**config.mk**
```make
export PLATFORM = asap7
export DESIGN_NAME = tstate_sequencer
export DESIGN_NICKNAME = d
export VERILOG_FILES = /design/src/rtl/tstate_sequencer_pkg.sv /design/src/rtl/tstate_sequencer_int_arbiter.sv /design/src/rtl/tstate_sequencer.sv
export SDC_FILE = /design/constraint.sdc
export NUM_CORES = 1
export LEC_CHECK = 0
export ABC_AREA = 1
export BUFFER_PORTS_ARGS = -buffer_cell BUFx2_ASAP7_75t_R
export CAP_MARGIN = 20
export CORE_ASPECT_RATIO = 1.1
export CORE_MARGIN = 1.5
export CORE_UTILIZATION = 41
export CORNER = BC
export CTS_CLUSTER_SIZE = 24
export DETAILED_ROUTE_END_ITERATION = 8
export PLACE_DENSITY_LB_ADDON = 0.25
export SYNTH_ARGS = -nofsm -noshare
export SYNTH_HDL_FRONTEND = slang
export SYNTH_SLANG_ARGS = --single-unit
export TNS_END_PERCENT = 50
```
**constraint.sdc**
```tcl
# times in ps, capacitances in fF
create_clock -name phi2 -period 325 [get_ports phi2]
set_input_delay 32.5 -clock phi2 [delete_from_list [all_inputs] [get_ports phi2]]
set_output_delay 32.5 -clock phi2 [all_outputs]
set_load 0.5 [all_outputs]
```
**src/rtl/tstate_sequencer_pkg.sv**
```systemverilog
// Shared timing, execution-type and interrupt-source encodings for the T-state sequencer.
package tstate_sequencer_pkg;

  localparam logic [6:0] T0 = 7'b0000001;
  localparam logic [6:0] T1 = 7'b0000010;
  localparam logic [6:0] T2 = 7'b0000100;
  localparam logic [6:0] T3 = 7'b0001000;
  localparam logic [6:0] T4 = 7'b0010000;
  localparam logic [6:0] T5 = 7'b0100000;
  localparam logic [6:0] T6 = 7'b1000000;

  localparam logic [2:0] ExecNorm   = 3'd0;
  localparam logic [2:0] ExecRmw    = 3'd1;
  localparam logic [2:0] ExecBranch = 3'd2;

  localparam logic [1:0] IntNone  = 2'b00;
  localparam logic [1:0] IntIrq   = 2'b01;
  localparam logic [1:0] IntNmi   = 2'b10;
  localparam logic [1:0] IntReset = 2'b11;

  localparam logic [7:0] OpBrk = 8'h00;

  localparam logic [0:0] StRun = 1'b0;
  localparam logic [0:0] StJam = 1'b1;

endpackage

```
**src/rtl/tstate_sequencer_int_arbiter.sv**
```systemverilog
// NMI edge detection and pending latch, IRQ masking, and RESET>NMI>IRQ priority encode.
module tstate_sequencer_int_arbiter
  import tstate_sequencer_pkg::*;
(
  input  logic       clk_i,
  input  logic       rst_ni,
  input  logic       hold_i,
  input  logic       fetch_i,
  input  logic       nmi_ni,
  input  logic       irq_ni,
  input  logic       irq_mask_i,
  output logic       take_o,
  output logic [1:0] src_o
);

  logic nmi_q, nmi_d;
  logic nmi_pend_q, nmi_pend_d;
  logic nmi_edge;

  assign nmi_edge = nmi_q & ~nmi_ni;
  assign nmi_d    = nmi_ni;

  always_comb begin
    take_o = 1'b0;
    src_o  = IntNone;
    if (nmi_pend_q) begin
      take_o = 1'b1;
      src_o  = IntNmi;
    end else if (!irq_ni && !irq_mask_i) begin
      take_o = 1'b1;
      src_o  = IntIrq;
    end
  end

  // Set is applied after clear so a fresh edge on the fetch edge is never lost.
  always_comb begin
    nmi_pend_d = nmi_pend_q;
    if (!hold_i) begin
      if (fetch_i && nmi_pend_q) nmi_pend_d = 1'b0;
      if (nmi_edge)              nmi_pend_d = 1'b1;
    end
  end

  always_ff @(posedge clk_i) begin
    if (!rst_ni) begin
      nmi_q      <= 1'b1;
      nmi_pend_q <= 1'b0;
    end else begin
      nmi_q      <= nmi_d;
      nmi_pend_q <= nmi_pend_d;
    end
  end

endmodule

```
**src/rtl/tstate_sequencer.sv**
```systemverilog
// CPU instruction timing: registered T-state and IR, 3:1 control-generator mux,
// BRK injection at the T1 fetch edge and halt on undecodable selections.
module tstate_sequencer
  import tstate_sequencer_pkg::*;
#(
  parameter int unsigned T_W    = 7,
  parameter int unsigned CTRL_W = 62,
  parameter int unsigned OP_W   = 8
) (
  input  logic              phi2,
  input  logic              rst_n,
  input  logic              rdy,
  input  logic [OP_W-1:0]   dataIn,
  input  logic [7:0]        statusReg,
  input  logic              nmi_n,
  input  logic              irq_n,
  input  logic [2:0]        execType,
  input  logic [T_W-1:0]    nextT_norm,
  input  logic [T_W-1:0]    nextT_rmw,
  input  logic [T_W-1:0]    nextT_br,
  input  logic [CTRL_W-1:0] ctrl_norm,
  input  logic [CTRL_W-1:0] ctrl_rmw,
  input  logic [CTRL_W-1:0] ctrl_br,
  output logic [T_W-1:0]    currT,
  output logic [OP_W-1:0]   opcode,
  output logic [CTRL_W-1:0] ctrl,
  output logic [1:0]        intSrc,
  output logic              sync,
  output logic              jam
);

  logic [T_W-1:0]    t_q, t_d;
  logic [OP_W-1:0]   ir_q, ir_d;
  logic [1:0]        int_src_q, int_src_d;
  logic [0:0]        state_q, state_d;
  logic [T_W-1:0]    next_t_sel;
  logic [CTRL_W-1:0] ctrl_sel;
  logic              type_ok, t_onehot, illegal;
  logic              running, advance, fetch;
  logic              int_take;
  logic [1:0]        int_src_sel;
  logic              unused_status;

  assign unused_status = ^{statusReg[7:3], statusReg[1:0]};

  always_comb begin
    type_ok    = 1'b1;
    next_t_sel = nextT_norm;
    ctrl_sel   = ctrl_norm;
    case (execType)
      ExecNorm: begin
        next_t_sel = nextT_norm;
        ctrl_sel   = ctrl_norm;
      end
      ExecRmw: begin
        next_t_sel = nextT_rmw;
        ctrl_sel   = ctrl_rmw;
      end
      ExecBranch: begin
        next_t_sel = nextT_br;
        ctrl_sel   = ctrl_br;
      end
      default: begin
        type_ok    = 1'b0;
        next_t_sel = '0;
        ctrl_sel   = '0;
      end
    endcase
  end

  assign t_onehot = (next_t_sel != '0) && ((next_t_sel & (next_t_sel - T_W'(1))) == '0);
  assign illegal  = !type_ok || !t_onehot;
  assign running  = (state_q == StRun);
  assign advance  = running && rdy && !illegal;
  assign fetch    = advance && (t_q == T_W'(T1));

  tstate_sequencer_int_arbiter u_int_arbiter (
    .clk_i      (phi2),
    .rst_ni     (rst_n),
    .hold_i     (!running),
    .fetch_i    (fetch),
    .nmi_ni     (nmi_n),
    .irq_ni     (irq_n),
    .irq_mask_i (statusReg[2]),
    .take_o     (int_take),
    .src_o      (int_src_sel)
  );

  // An illegal selection freezes T and IR; the only effect of that edge is entering JAM.
  always_comb begin
    t_d       = t_q;
    ir_d      = ir_q;
    int_src_d = int_src_q;
    state_d   = state_q;
    if (running && rdy) begin
      if (illegal) begin
        state_d = StJam;
      end else begin
        t_d = next_t_sel;
        if (fetch) begin
          if (int_take) begin
            ir_d      = OP_W'(OpBrk);
            int_src_d = int_src_sel;
          end else begin
            ir_d      = dataIn;
            int_src_d = IntNone;
          end
        end
      end
    end
  end

  always_ff @(posedge phi2) begin
    if (!rst_n) begin
      t_q       <= T_W'(T2);
      ir_q      <= OP_W'(OpBrk);
      int_src_q <= IntReset;
      state_q   <= StRun;
    end else begin
      t_q       <= t_d;
      ir_q      <= ir_d;
      int_src_q <= int_src_d;
      state_q   <= state_d;
    end
  end

  assign currT  = t_q;
  assign opcode = ir_q;
  assign intSrc = int_src_q;
  assign jam    = !running;
  assign sync   = running && (t_q == T_W'(T1));
  assign ctrl   = (running && !illegal) ? ctrl_sel : '0;

endmodule
```
==> impl_metrics.prom, run 1 <==
# TYPE chip_impl_metric gauge
chip_impl_metric{name="nets",unit=""} 915
chip_impl_metric{name="finClkSkew",unit="ps"} 1.935
chip_impl_info{name="synth_comb_area_leader",value="compound AO/OA/AOI/OAI gates"} 1
chip_impl_metric{name="gr-total-overflow",unit=""} 0
chip_impl_metric{name="die_w",unit="µm"} 13.01
chip_impl_metric{name="cts_buffers",unit=""} 3
chip_impl_metric{name="comb_power_share",unit="%"} 57.9
chip_impl_metric{name="synthesis.area_per_instance",unit="µm²"} 0.1105
chip_impl_metric{name="grt_pass1_wl",unit="µm"} 2805
chip_impl_metric{name="floorplan.io_pins",unit=""} 312
chip_impl_metric{name="slew_limit_fails",unit=""} 0
chip_impl_metric{name="postCtsHoldBufs",unit=""} 0
chip_impl_metric{name="yosysUniqueCellTypes",unit=""} 28
chip_impl_metric{name="clkSinkCount",unit=""} 20
chip_impl_metric{name="report.final.setup_viol",unit=""} 0
chip_impl_metric{name="core_area",unit="µm²"} 107.9
chip_impl_metric{name="synth.net_count",unit=""} 640
chip_impl_metric{name="synth_sequential_area_ratio",unit="%"} 12.90
chip_impl_metric{name="ir_worst_vdd",unit="V"} 0.003654
chip_impl_metric{name="final.min_clock_period",unit="ps"} 310.7
chip_impl_info{name="tritoncts",value="done"} 1
chip_impl_metric{name="switching_share",unit="%"} 37.65
chip_impl_metric{name="synth_compound_area_share",unit="%"} 39.97
chip_impl_metric{name="fp.dieArea",unit="µm²"} 182.3
chip_impl_metric{name="vias_per_cell",unit=""} 7.258
chip_impl_metric{name="ctsLongestPathBuffers",unit=""} 2
chip_impl_metric{name="initial_util",unit="%"} 41.89
chip_impl_metric{name="final_core_util",unit="%"} 62.49
chip_impl_metric{name="ys_warn_count",unit=""} 1
chip_impl_info{name="rsz0062_at_grt",value="no"} 1
chip_impl_metric{name="layoutNonFillerInstCount",unit=""} 763
chip_impl_info{name="cts_root_buf",value="BUFx4"} 1
chip_impl_metric{name="net-switching-power",unit="mW"} 0.1435
chip_impl_metric{name="drt-pass1-iter-count",unit=""} 4
chip_impl_metric{name="detailedPlacementHpwl",unit="µm"} 1624
chip_impl_metric{name="timing.critical_path.required",unit="ps"} 293
chip_impl_metric{name="adder_cell_share_of_the_synthesized_area",unit="%"} 0
chip_impl_metric{name="route.detailed.drc",unit=""} 0
chip_impl_metric{name="first_global_vias",unit=""} 5466
chip_impl_metric{name="placedCellCount",unit=""} 759
chip_impl_metric{name="cts_max_level",unit=""} 1
chip_impl_metric{name="fmax",unit="MHz"} 3218
chip_impl_metric{name="antenna_violating_nets_left",unit=""} 0
chip_impl_metric{name="multi_input_logic_area",unit="µm²"} 34.15
chip_impl_info{name="hold_path.class",value="primary input to register"} 1
chip_impl_metric{name="fillCellCount",unit=""} 637
chip_impl_metric{name="routed-via-count",unit=""} 5538
chip_impl_metric{name="worst_pin_slew",unit="ps"} 151.2
chip_impl_metric{name="die_h",unit="µm"} 14.01
chip_impl_metric{name="clock_transition_at_the_register_clock_pins_on_the_worst_setup_and_hold_paths_after_cts",unit="ps"} 17
chip_impl_info{name="worstSetupPathType",value="primary input to primary output"} 1
chip_impl_metric{name="gr-usage-all-layers",unit="%"} 12.09
chip_impl_metric{name="diodes",unit=""} 0
chip_impl_metric{name="layout-drive-gt1-share",unit="%"} 53.44
chip_impl_metric{name="row_count",unit=""} 40
chip_impl_metric{name="path_max_fanout",unit=""} 25
chip_impl_metric{name="drt_iter0_markers",unit=""} 147
chip_impl_metric{name="place_worst_setup_slack",unit="ps"} 16.68
chip_impl_metric{name="critPathMaxStageDelay",unit="ps"} 37
chip_impl_metric{name="fin_crit_sh",unit="%"} 95.61
chip_impl_info{name="critical-path-slowest-cell",value="NOR2x1"} 1
chip_impl_info{name="critPathCaptureType",value="primary output"} 1
chip_impl_metric{name="ctsResizeCount",unit=""} 0
chip_impl_metric{name="final_wirelength",unit="µm"} 1934
chip_impl_metric{name="p_clk_share",unit="%"} 15.5
chip_impl_metric{name="netlist_instances",unit=""} 409
chip_impl_metric{name="worstSkewPairLatency",unit="ps"} 39
chip_impl_metric{name="power.sequential.fraction",unit="%"} 26.6
chip_impl_metric{name="finalSetupTns",unit="ps"} 0
chip_impl_info{name="setup.worst_path.start_class",value="primary input"} 1
chip_impl_metric{name="timing.critical_path.arrival",unit="ps"} 278
chip_impl_metric{name="pleak",unit="nW"} 42.98
chip_impl_metric{name="share_of_synthesized_cell_area_in_and_or_nand_and_nor_gates",unit="%"} 35.58
chip_impl_metric{name="gp_routability_congestion",unit=""} 0.6266
chip_impl_metric{name="xor_xnor_share_of_the_synthesized_area",unit="%"} 0
chip_impl_metric{name="postCtsSetupBuffers",unit=""} 0
chip_impl_metric{name="regArea",unit="µm²"} 5.832
chip_impl_metric{name="final_hold_viol_count",unit=""} 0
chip_impl_metric{name="grt_start_max_net_pins",unit=""} 63
chip_impl_metric{name="areaGrowthSynthToFinish",unit="%"} 49.16
chip_impl_metric{name="intPower",unit="mW"} 0.2375
chip_impl_info{name="outcome",value="complete, no violations"} 1
chip_impl_metric{name="maximum_capacitance_violations",unit=""} 0
chip_impl_metric{name="synth_area",unit="µm²"} 45.20
chip_impl_metric{name="p_per_area",unit="nW/µm²"} 5653
chip_impl_metric{name="flip_flop_and_latch_count_after_synthesis",unit=""} 20
chip_impl_metric{name="final.setup.worst_slack",unit="ps"} 14.27
chip_impl_metric{name="wirelength_per_cell",unit="µm"} 2.535
chip_impl_info{name="most_numerous_cell_on_the_critical_path",value="NOR2x1"} 1
chip_impl_metric{name="place.port_buffers",unit=""} 304
chip_impl_metric{name="hold_ws",unit="ps"} 8.211
chip_impl_info{name="cp_cell_sequence",value="BUFx2 -> NOR2x1 -> NAND3x1 -> NAND2x1 -> NOR2x1 -> NAND2x1 -> NOR2x1 -> NAND3x1 -> NAND2x2 -> NOR2x2 -> BUFx3 -> AND3x1 -> BUFx2"} 1
chip_impl_metric{name="slew-limit-headroom",unit="%"} 52.74
==> through the flow <==
stage | area, µm² | power (mW)
final | 67.42 | 0.3811
after global routing | 67.42 | 0.3939
after CTS | 67.42 | 0.3816
after detailed placement | 67.00 | 0.3248
after global placement | 67.00 | 0.3226
after floorplan | 45.20 | 0.2442
==> worst paths after layout <==
check | depth (start not counted) | end | slack [ps] | from
worst max-delay path | 13 | ctrl[11] | 14 | execType[0]
worst min-delay path | 2 | u_int_arbiter.nmi_q | 8 | nmi_n
worst max register to register | 6 | opcode[0] | 137 | currT[1]
worst min register to register | 2 | u_int_arbiter.nmi_pend_q | 42 | u_int_arbiter.nmi_q
==> kinds of logic (layout without fill, tap and decap cells) <==
| kind of cell | Yosys count | after routing |
|---|---|---|
| compound gates | 163 | 163 |
| buf+inv | 78 | 352 |
| flops | 20 | 20 |
| simple gates | 148 | 148 |
==> registers in the layout, summed over array words and instances, names as in the netlist <==
| register | flops |
|---|---|
| state_q | 1 |
| intSrc | 2 |
| u_int_arbiter.nmi_pend_q | 1 |
| opcode | 8 |
| u_int_arbiter.nmi_q | 1 |
| currT | 7 |
==> power by group through the flow <==
stage | combinational (mW) | clock [mW] | sequential [mW]
floorplan | 0.140 | 0 | 0.104
finish | 0.221 | 0.0591 | 0.101
global placement | 0.218 | 0 | 0.105
CTS | 0.221 | 0.0596 | 0.101
detailed placement | 0.220 | 0 | 0.105
global route | 0.230 | 0.0629 | 0.101
==> worst max-delay path: cells and delay by family <==
| kind | cells | cell delay (ps) |
|---|---|---|
| buffers and inverters | 3 | 57 |
| AND/OR/NAND/NOR | 10 | 177 |
==> metal layers <==
layer	track usage, %	share of wire (%)	wire length [µm]
M2	21.00	27	529
M3	21.33	41	791
M4	11.43	21	402
M5	6.579	11	210
M6	0	0	0
M7	0	0	0
==> synthesized netlist by cell type <==
cell type / number / area, µm²
AND2x2: 4 / 0.3499
AND2x4: 1 / 0.1458
AND3x1: 65 / 5.686
AND4x1: 1 / 0.1021
AO21x1: 42 / 3.674
AO31x2: 1 / 0.2333
AO32x1: 62 / 7.232
AOI211x1: 7 / 1.225
AOI21x1: 11 / 1.283
BUFx12f: 1 / 0.2624
BUFx2: 39 / 2.843
BUFx3: 5 / 0.4374
BUFx6f: 2 / 0.2916
DFFHQNx1: 20 / 5.832
INVx1: 29 / 1.268
INVx2: 2 / 0.1166
NAND2x1: 15 / 1.312
NAND2x2: 3 / 0.4374
NAND3x1: 35 / 5.613
NOR2x1: 17 / 1.487
NOR2x2: 3 / 0.4374
NOR3x1: 2 / 0.3208
OA211x2: 8 / 0.9331
OA21x2: 21 / 2.143
OAI21x1: 9 / 1.050
OAI22x1: 2 / 0.2916
OR2x2: 1 / 0.08748
OR4x1: 1 / 0.1021
==> cell type report <==
| type | instances | area share, % |
|---|---|---|
| inverter | 31 | 2.054 |
| timing repair buffer | 317 | 34.56 |
| multi-input combinational | 311 | 50.65 |
| clock buffer | 4 | 0.6272 |
| tap | 80 | 3.460 |
| sequential | 20 | 8.651 |
==> layout by cell type (no fill, tap or decap), types with 11 or more instances in the layout <==
cell,instances
AO21x1,42
AO32x1,62
BUFx3,13
OA21x2,21
AOI21x1,11
NOR2x1,17
DFFHQNx1,20
BUFx2,304
NAND2x1,15
INVx1,29
NAND3x1,35
AND3x1,65
(Power assumes the default switching activity.)
==> run 2: changes to the inputs <==
--- a/config.mk
+++ b/config.mk
@@ -5,12 +5,11 @@
 export SDC_FILE = /design/constraint.sdc
 export NUM_CORES = 1
 export LEC_CHECK = 0
-export ABC_AREA = 1
+export ABC_AREA = 0
 export BUFFER_PORTS_ARGS = -buffer_cell BUFx2_ASAP7_75t_R
-export CAP_MARGIN = 20
 export CORE_ASPECT_RATIO = 1.1
 export CORE_MARGIN = 1.5
-export CORE_UTILIZATION = 41
+export CORE_UTILIZATION = 42
 export CORNER = BC
 export CTS_CLUSTER_SIZE = 24
 export DETAILED_ROUTE_END_ITERATION = 8
==> run 2 against run 1 <==
  * Design area increased by 1.8%
  * Sequential share of layout area decreased by 0.15 points
  * Sequential power decreased by 5%
  * Clock power decreased by 17%
==> impl_metrics.prom, run 2 <==
# TYPE chip_impl_metric gauge
chip_impl_info{name="outcome",value="complete, no violations"} 1
chip_impl_metric{name="gr-total-overflow",unit=""} 0
chip_impl_info{name="cp_cell_sequence",value="BUFx3 -> INVx6 -> AND2x4 -> AO32x1 -> OA211x2 -> OA21x2 -> OA21x2 -> BUFx6f -> AND2x2 -> BUFx2"} 1
chip_impl_metric{name="grt_pass1_wl",unit="µm"} 2716
chip_impl_info{name="setup.worst_path.start_class",value="primary input"} 1
chip_impl_metric{name="synthesis.area_per_instance",unit="µm²"} 0.1082
chip_impl_metric{name="switching_share",unit="%"} 31.07
chip_impl_metric{name="clock_transition_at_the_register_clock_pins_on_the_worst_setup_and_hold_paths_after_cts",unit="ps"} 16
chip_impl_info{name="synthTopCellsByArea",value="AND2x2 (25%), AO22x1 (17%), AO21x1 (13%)"} 1
chip_impl_metric{name="slew_limit_fails",unit=""} 0
chip_impl_metric{name="slew-limit-headroom",unit="%"} 60.85
chip_impl_metric{name="finClkSkew",unit="ps"} 1.256
chip_impl_metric{name="first_global_vias",unit=""} 5023
chip_impl_info{name="layout.cells.most_common_list",value="BUFx2 (303), AND2x2 (138), AO21x1 (69)"} 1
chip_impl_info{name="hold_path.class",value="primary input to register"} 1
chip_impl_info{name="most_numerous_cell_on_the_critical_path",value="OA21x2"} 1
chip_impl_metric{name="synth_sequential_area_ratio",unit="%"} 12.20
chip_impl_metric{name="layout-drive-gt1-share",unit="%"} 69.33
chip_impl_metric{name="m4_layer_wire_length_in_the_routed_design",unit="µm"} 332
chip_impl_metric{name="initial_util",unit="%"} 43.60
chip_impl_metric{name="synth.net_count",unit=""} 673
chip_impl_metric{name="critical_path_buf_inv_count",unit=""} 4
chip_impl_metric{name="cts_buffers",unit=""} 3
chip_impl_metric{name="ctsResizeCount",unit=""} 0
chip_impl_metric{name="flip_flop_and_latch_count_after_synthesis",unit=""} 20
chip_impl_metric{name="postCtsHoldBufs",unit=""} 0
chip_impl_metric{name="ys_async_sr_fraction",unit="%"} 0
chip_impl_metric{name="timing.critical_path.arrival",unit="ps"} 277
chip_impl_info{name="tritoncts",value="done"} 1
chip_impl_metric{name="final_hold_viol_count",unit=""} 0
chip_impl_metric{name="postCtsSetupBuffers",unit=""} 0
chip_impl_metric{name="critPathMaxStageDelay",unit="ps"} 39
chip_impl_metric{name="gp_routability_congestion",unit=""} 0.5767
chip_impl_info{name="synth_most_common_cell",value="AND2x2"} 1
chip_impl_metric{name="wirelength_per_cell",unit="µm"} 2.363
chip_impl_metric{name="path_max_fanout",unit=""} 36
chip_impl_metric{name="die_w",unit="µm"} 13.17
chip_impl_metric{name="hold_ws",unit="ps"} 15.53
chip_impl_metric{name="final.min_clock_period",unit="ps"} 309.5
chip_impl_metric{name="fin_total_pwr",unit="mW"} 0.3510
chip_impl_metric{name="fin_area",unit="µm²"} 68.63
chip_impl_metric{name="ys_warn_count",unit=""} 1
chip_impl_metric{name="ir_worst_vdd",unit="V"} 0.003992
chip_impl_metric{name="fin_crit_sh",unit="%"} 95.23
chip_impl_metric{name="yosysUniqueCellTypes",unit=""} 29
chip_impl_metric{name="core_area",unit="µm²"} 109.6
chip_impl_metric{name="finalSetupTns",unit="ps"} 0
chip_impl_metric{name="power.sequential.fraction",unit="%"} 27.4
chip_impl_metric{name="gr-usage-all-layers",unit="%"} 11.38
chip_impl_metric{name="worstSkewPairLatency",unit="ps"} 38
chip_impl_metric{name="final_core_util",unit="%"} 62.59
chip_impl_metric{name="clkSinkCount",unit=""} 20
chip_impl_info{name="worstSetupPathType",value="primary input to primary output"} 1
chip_impl_metric{name="die_h",unit="µm"} 14.19
chip_impl_metric{name="drt_iter0_markers",unit=""} 179
chip_impl_metric{name="setup.reg_to_reg.worst_slack",unit="ps"} 147
chip_impl_metric{name="maximum_capacitance_violations",unit=""} 0
chip_impl_metric{name="routed-via-count",unit=""} 5314
chip_impl_metric{name="vias_per_cell",unit=""} 6.693
chip_impl_metric{name="worst_pin_slew",unit="ps"} 125.3
chip_impl_metric{name="areaGrowthSynthToFinish",unit="%"} 43.55
chip_impl_metric{name="final_wirelength",unit="µm"} 1876
chip_impl_metric{name="timing.critical_path.required",unit="ps"} 293
chip_impl_metric{name="place.port_buffers",unit=""} 304
chip_impl_metric{name="nets",unit=""} 947
chip_impl_metric{name="fmax",unit="MHz"} 3231
chip_impl_metric{name="intPower",unit="mW"} 0.2419
chip_impl_metric{name="place_worst_setup_slack",unit="ps"} 5.002
chip_impl_info{name="synth_top_cells_by_count",value="AND2x2 (138), AO21x1 (69), AO22x1 (63), BUFx2 (30), INVx1 (25)"} 1
chip_impl_info{name="rsz0062_at_grt",value="no"} 1
chip_impl_metric{name="m3_wirelength",unit="µm"} 720
chip_impl_metric{name="grt_start_max_net_pins",unit=""} 63
chip_impl_metric{name="net-switching-power",unit="mW"} 0.1091
chip_impl_metric{name="detailedPlacementHpwl",unit="µm"} 1597
chip_impl_info{name="critPathCaptureType",value="primary output"} 1
chip_impl_metric{name="pleak",unit="nW"} 45.51
chip_impl_metric{name="layoutNonFillerInstCount",unit=""} 794
chip_impl_metric{name="row_count",unit=""} 40
chip_impl_metric{name="ctsLongestPathBuffers",unit=""} 2
chip_impl_metric{name="placedInstanceArea",unit="µm²"} 68.28
chip_impl_info{name="layout_commonest_cell",value="BUFx2"} 1
chip_impl_info{name="synth_top_flop_cell",value="DFFHQNx1"} 1
chip_impl_info{name="critical-path-slowest-cell",value="AO32x1"} 1
chip_impl_metric{name="p_clk_share",unit="%"} 14.1
chip_impl_metric{name="route.detailed.drc",unit=""} 0
chip_impl_metric{name="antenna_violating_nets_left",unit=""} 0
chip_impl_metric{name="placedCellCount",unit=""} 791
chip_impl_metric{name="diodes",unit=""} 0
chip_impl_metric{name="drt-pass1-iter-count",unit=""} 2
chip_impl_metric{name="floorplan.io_pins",unit=""} 312
chip_impl_info{name="netlist.top_cell.by_area",value="AND2x2"} 1
chip_impl_info{name="worst_path_dominant_cell_family",value="compound AO/OA/AOI/OAI gates"} 1
chip_impl_metric{name="final.setup.worst_slack",unit="ps"} 15.50
chip_impl_metric{name="comb_power_share",unit="%"} 58.6
chip_impl_metric{name="route.layer.m2.wl",unit="µm"} 612
chip_impl_metric{name="fp.dieArea",unit="µm²"} 186.9
chip_impl_metric{name="cts_max_level",unit=""} 1
chip_impl_metric{name="synth_area",unit="µm²"} 47.81
chip_impl_metric{name="p_per_area",unit="nW/µm²"} 5114
chip_impl_metric{name="largest_register_ffs",unit=""} 8
chip_impl_info{name="cts_root_buf",value="BUFx4"} 1
chip_impl_metric{name="synth.top_cell.area_share",unit="%"} 25.25
chip_impl_metric{name="netlist_instances",unit=""} 442
chip_impl_metric{name="report.final.setup_viol",unit=""} 0
-- run 2: cell families (layout without fill, tap and decap cells) --
| kind of cell | count (synthesis) | in the layout | synth area share, % |
|---|---|---|---|
| DFF | 20 | 20 | 12.20 |
| and+or+nand+nor | 182 | 182 | 35.93 |
| buffers and inverters | 72 | 344 | 13.14 |
| AOI/OAI and AO/OA | 168 | 168 | 38.73 |
-- run 2: path summary, 6_finish.rpt --
path / startpoint / endpoint / cells past startpoint
worst max-delay path: execType[0] / ctrl[38] / 10
worst min-delay path: dataIn[0] / opcode[0] / 3
worst min register to register: u_int_arbiter.nmi_q / u_int_arbiter.nmi_pend_q / 2
worst max register to register: state_q / opcode[0] / 6
-- run 2: worst reg2reg max path, stage delays in order (launching register included) --
cell and delay (ps):
DFFHQNx1 47, AND3x1 22, OA21x2 21, BUFx3 28, NAND2x1 16, BUFx3 21, AO21x2 22
-- run 2: per-layer routing --
| metal | vias up | GRT usage [%] | part of all wire, % |
|---|---|---|---|
| M1 | 2096 | - | - |
| M2 | 2575 | 21.66 | 33 |
| M3 | 472 | 19.14 | 38 |
| M4 | 167 | 9.098 | 18 |
| M5 | 2 | 6.888 | 11 |
| M6 | 2 | 0 | 0 |
| M7 | - | 0 | 0 |
-- run 2: power groups by stage --
| stage | logic (mW) | clock network [mW] | registers, mW |
|---|---|---|---|
| 2_1_floorplan | 0.140 | 0 | 0.0992 |
| 3_3_place_gp | 0.203 | 0 | 0.0994 |
| 3_5_place_dp | 0.205 | 0 | 0.0994 |
| 4_1_cts | 0.206 | 0.0497 | 0.0961 |
| 5_1_grt | 0.214 | 0.0521 | 0.0961 |
| 6_report | 0.205 | 0.0493 | 0.0961 |
-- run 2: layout make-up --
class                   instances  area [µm²]
clock buffers                   3      0.3062
fillers                       646       41.01
inverters                      27       1.268
multi-input cells             350       35.69
flip-flops and latches         20       5.832
well taps                      80       2.333
repair buffers                314       23.20
==> run 3: changes to the inputs <==
--- a/config.mk
+++ b/config.mk
@@ -6,8 +6,8 @@
 export NUM_CORES = 1
 export LEC_CHECK = 0
 export ABC_AREA = 0
-export BUFFER_PORTS_ARGS = -buffer_cell BUFx2_ASAP7_75t_R
-export CORE_ASPECT_RATIO = 1.1
+export BUFFER_PORTS_ARGS = -buffer_cell BUFx4_ASAP7_75t_R
+export CORE_ASPECT_RATIO = 0.5
 export CORE_MARGIN = 1.5
 export CORE_UTILIZATION = 42
 export CORNER = BC
==> run 3 against run 2 <==
  * Count of clock-buffer cells in the layout is 1 higher
  * Clock skew increased by 0.059 ps
  * Global-route usage fell by 0.18 points
  * Total power grew 15%
  * Largest power group unchanged
  * Clock power rose by 18%
  * Die area up 2.0%
  * Critical path depth did not move
  * Cell count shrank 3.0%
  * First-iteration DRC count shrank 28%
==> impl_metrics.prom, run 3 (synthesis gave the netlist of run 2 again) <==
# TYPE chip_impl_metric gauge
chip_impl_info{name="outcome",value="complete, no violations"} 1
chip_impl_metric{name="cts_max_level",unit=""} 1
chip_impl_metric{name="slew_limit_fails",unit=""} 0
chip_impl_info{name="critical-path-slowest-cell",value="AO32x1"} 1
chip_impl_metric{name="finClkSkew",unit="ps"} 1.316
chip_impl_metric{name="layout-drive-gt1-share",unit="%"} 69.55
chip_impl_info{name="cp_cell_sequence",value="BUFx4 -> INVx6 -> AND2x4 -> AO32x1 -> OA211x2 -> OA21x2 -> OA21x2 -> BUFx6f -> AND2x2 -> BUFx4"} 1
chip_impl_metric{name="slew-limit-headroom",unit="%"} 76.90
chip_impl_info{name="rr_startpoint",value="currT[2]"} 1
chip_impl_metric{name="intPower",unit="mW"} 0.2927
chip_impl_metric{name="switching_share",unit="%"} 27.44
chip_impl_metric{name="worst_r2r_path_depth",unit=""} 5
chip_impl_metric{name="row_count",unit=""} 27
chip_impl_info{name="r2r_end",value="u_int_arbiter.nmi_pend_q"} 1
chip_impl_metric{name="areaGrowthSynthToFinish",unit="%"} 60.87
chip_impl_metric{name="finalSetupTns",unit="ps"} 0
chip_impl_metric{name="antenna_violating_nets_left",unit=""} 0
chip_impl_metric{name="fp.dieArea",unit="µm²"} 190.7
chip_impl_metric{name="fin_crit_sh",unit="%"} 97.62
chip_impl_metric{name="clkSinkCount",unit=""} 20
chip_impl_metric{name="gr-total-overflow",unit=""} 0
chip_impl_metric{name="gr-usage-all-layers",unit="%"} 11.19
chip_impl_metric{name="maximum_capacitance_violations",unit=""} 0
chip_impl_metric{name="worstSkewPairLatency",unit="ps"} 38
chip_impl_metric{name="postCtsHoldBufs",unit=""} 0
chip_impl_info{name="cts_root_buf",value="BUFx4"} 1
chip_impl_metric{name="ctsResizeCount",unit=""} 0
chip_impl_metric{name="nets",unit=""} 948
chip_impl_metric{name="die_w",unit="µm"} 18.09
chip_impl_metric{name="initial_util",unit="%"} 43.53
chip_impl_info{name="layout.cells.most_common_list",value="BUFx4 (307), AND2x2 (138), AO21x1 (69)"} 1
chip_impl_info{name="worst_setup_path_endpoint",value="ctrl[18]"} 1
chip_impl_info{name="hold_path.class",value="primary input to register"} 1
chip_impl_metric{name="final.min_clock_period",unit="ps"} 317.3
chip_impl_info{name="setup.worst_path.start_class",value="primary input"} 1
chip_impl_metric{name="die_h",unit="µm"} 10.54
chip_impl_metric{name="pleak",unit="nW"} 55.97
chip_impl_metric{name="cts_buffers",unit=""} 3
chip_impl_metric{name="worst_pin_slew",unit="ps"} 73.92
chip_impl_metric{name="diodes",unit=""} 0
chip_impl_metric{name="core_area",unit="µm²"} 109.8
chip_impl_metric{name="drt-pass1-iter-count",unit=""} 3
chip_impl_metric{name="place.port_buffers",unit=""} 304
chip_impl_info{name="rsz0062_at_grt",value="no"} 1
chip_impl_metric{name="p_clk_share",unit="%"} 14.4
chip_impl_metric{name="placedCellCount",unit=""} 766
chip_impl_metric{name="net-switching-power",unit="mW"} 0.1107
chip_impl_metric{name="vias_per_cell",unit=""} 6.970
chip_impl_metric{name="wirelength_per_cell",unit="µm"} 2.410
chip_impl_metric{name="final_hold_viol_count",unit=""} 0
chip_impl_metric{name="first_global_vias",unit=""} 5249
chip_impl_metric{name="critPathMaxStageDelay",unit="ps"} 39
chip_impl_metric{name="route.detailed.drc",unit=""} 0
chip_impl_metric{name="timing.critical_path.required",unit="ps"} 293
chip_impl_metric{name="fmax",unit="MHz"} 3152
chip_impl_metric{name="layoutNonFillerInstCount",unit=""} 770
chip_impl_metric{name="ir_worst_vdd",unit="V"} 0.002106
chip_impl_info{name="worstSetupPathType",value="primary input to primary output"} 1
chip_impl_metric{name="timing.critical_path.arrival",unit="ps"} 285
chip_impl_metric{name="setup.reg_to_reg.worst_slack",unit="ps"} 132
chip_impl_metric{name="largest_register_ffs",unit=""} 8
chip_impl_metric{name="detailedPlacementHpwl",unit="µm"} 1560
chip_impl_metric{name="floorplan.io_pins",unit=""} 312
chip_impl_metric{name="drt_iter0_markers",unit=""} 128
chip_impl_metric{name="gp_routability_congestion",unit=""} 0.6178
chip_impl_metric{name="p_per_area",unit="nW/µm²"} 5245
chip_impl_metric{name="postCtsSetupBuffers",unit=""} 0
chip_impl_metric{name="worstHoldPathCells",unit=""} 3
chip_impl_metric{name="grt_start_max_net_pins",unit=""} 39
chip_impl_info{name="cp-startpoint",value="execType[0]"} 1
chip_impl_info{name="layout_commonest_cell",value="BUFx4"} 1
chip_impl_metric{name="clock_transition_at_the_register_clock_pins_on_the_worst_setup_and_hold_paths_after_cts",unit="ps"} 16
chip_impl_info{name="tritoncts",value="done"} 1
chip_impl_metric{name="ctsLongestPathBuffers",unit=""} 2
chip_impl_info{name="critPathCaptureType",value="primary output"} 1
chip_impl_metric{name="power.sequential.fraction",unit="%"} 23.8
chip_impl_metric{name="fillCellCount",unit=""} 653
chip_impl_metric{name="report.final.setup_viol",unit=""} 0
chip_impl_metric{name="path_max_fanout",unit=""} 33
chip_impl_metric{name="grt_pass1_wl",unit="µm"} 2747
chip_impl_metric{name="comb_power_share",unit="%"} 61.7
chip_impl_metric{name="final_wirelength",unit="µm"} 1856
chip_impl_metric{name="routed-via-count",unit=""} 5367
[run 3: cell types whose count changed in the layout (fill, tap and decap cells not counted), sizes merged]
cell  previous run  this run
BUF            317       319
[run 3: worst min path at each step]
stage                                           to  slack [ps]           startpoint
final                                    opcode[0]          21            dataIn[0]
after global routing                     opcode[3]          20            dataIn[3]
after CTS                                opcode[6]          21            dataIn[6]
after detailed placement  u_int_arbiter.nmi_pend_q          45  u_int_arbiter.nmi_q
after global placement    u_int_arbiter.nmi_pend_q          46  u_int_arbiter.nmi_q
after floorplan           u_int_arbiter.nmi_pend_q          45  u_int_arbiter.nmi_q
[run 3: layout make-up]
class | count | area [µm²] | share of cell area [%]
Clock buffer | 4 | 0.4228 | 0.5498
Inverter | 27 | 1.268 | 1.649
Multi-Input combinational cell | 350 | 35.71 | 46.43
Sequential cell | 20 | 5.832 | 7.583
Tap cell | 54 | 1.575 | 2.047
Timing Repair Buffer | 315 | 32.11 | 41.74
[run 3: worst max-delay path: cells and delay by family]
kind	cells	cell delay [ps]
AOI/OAI and AO/OA	4	102
buffers and inverters	4	81
and+or+nand+nor	2	53
[run 3: power by group through the flow]
stage	logic [mW]	clock network (mW)	registers, mW
2_1_floorplan	0.140	0	0.0992
3_3_place_gp	0.247	0	0.0994
3_5_place_dp	0.249	0	0.0994
4_1_cts	0.249	0.0589	0.0961
5_1_grt	0.258	0.0621	0.0960
6_report	0.249	0.0583	0.0961
[run 3: stage by stage]
step | util [%] | setup slack [ps] | area, µm² | hold slack [ps] | power (mW)
2_1_floorplan | - | 65.34 | 47.81 | 44.70 | 0.2395
3_3_place_gp | 69.63 | 7.119 | 76.47 | 45.69 | 0.3462
3_5_place_dp | 69.63 | 6.615 | 76.47 | 45.39 | 0.3482
4_1_cts | 70.01 | 11.76 | 76.89 | 20.69 | 0.4042
5_1_grt | 70.03 | 1.755 | 76.91 | 19.65 | 0.4164
6_report | 70.03 | 7.739 | 76.91 | 20.76 | 0.4034
[run 3: per-layer routing]
| layer | global-route usage [%] | routed length, µm |
|---|---|---|
| M7 | 0 | 0 |
| M6 | 0 | 0 |
| M5 | 9.502 | 294 |
| M4 | 5.008 | 232 |
| M3 | 20.07 | 765 |
| M2 | 20.93 | 564 |
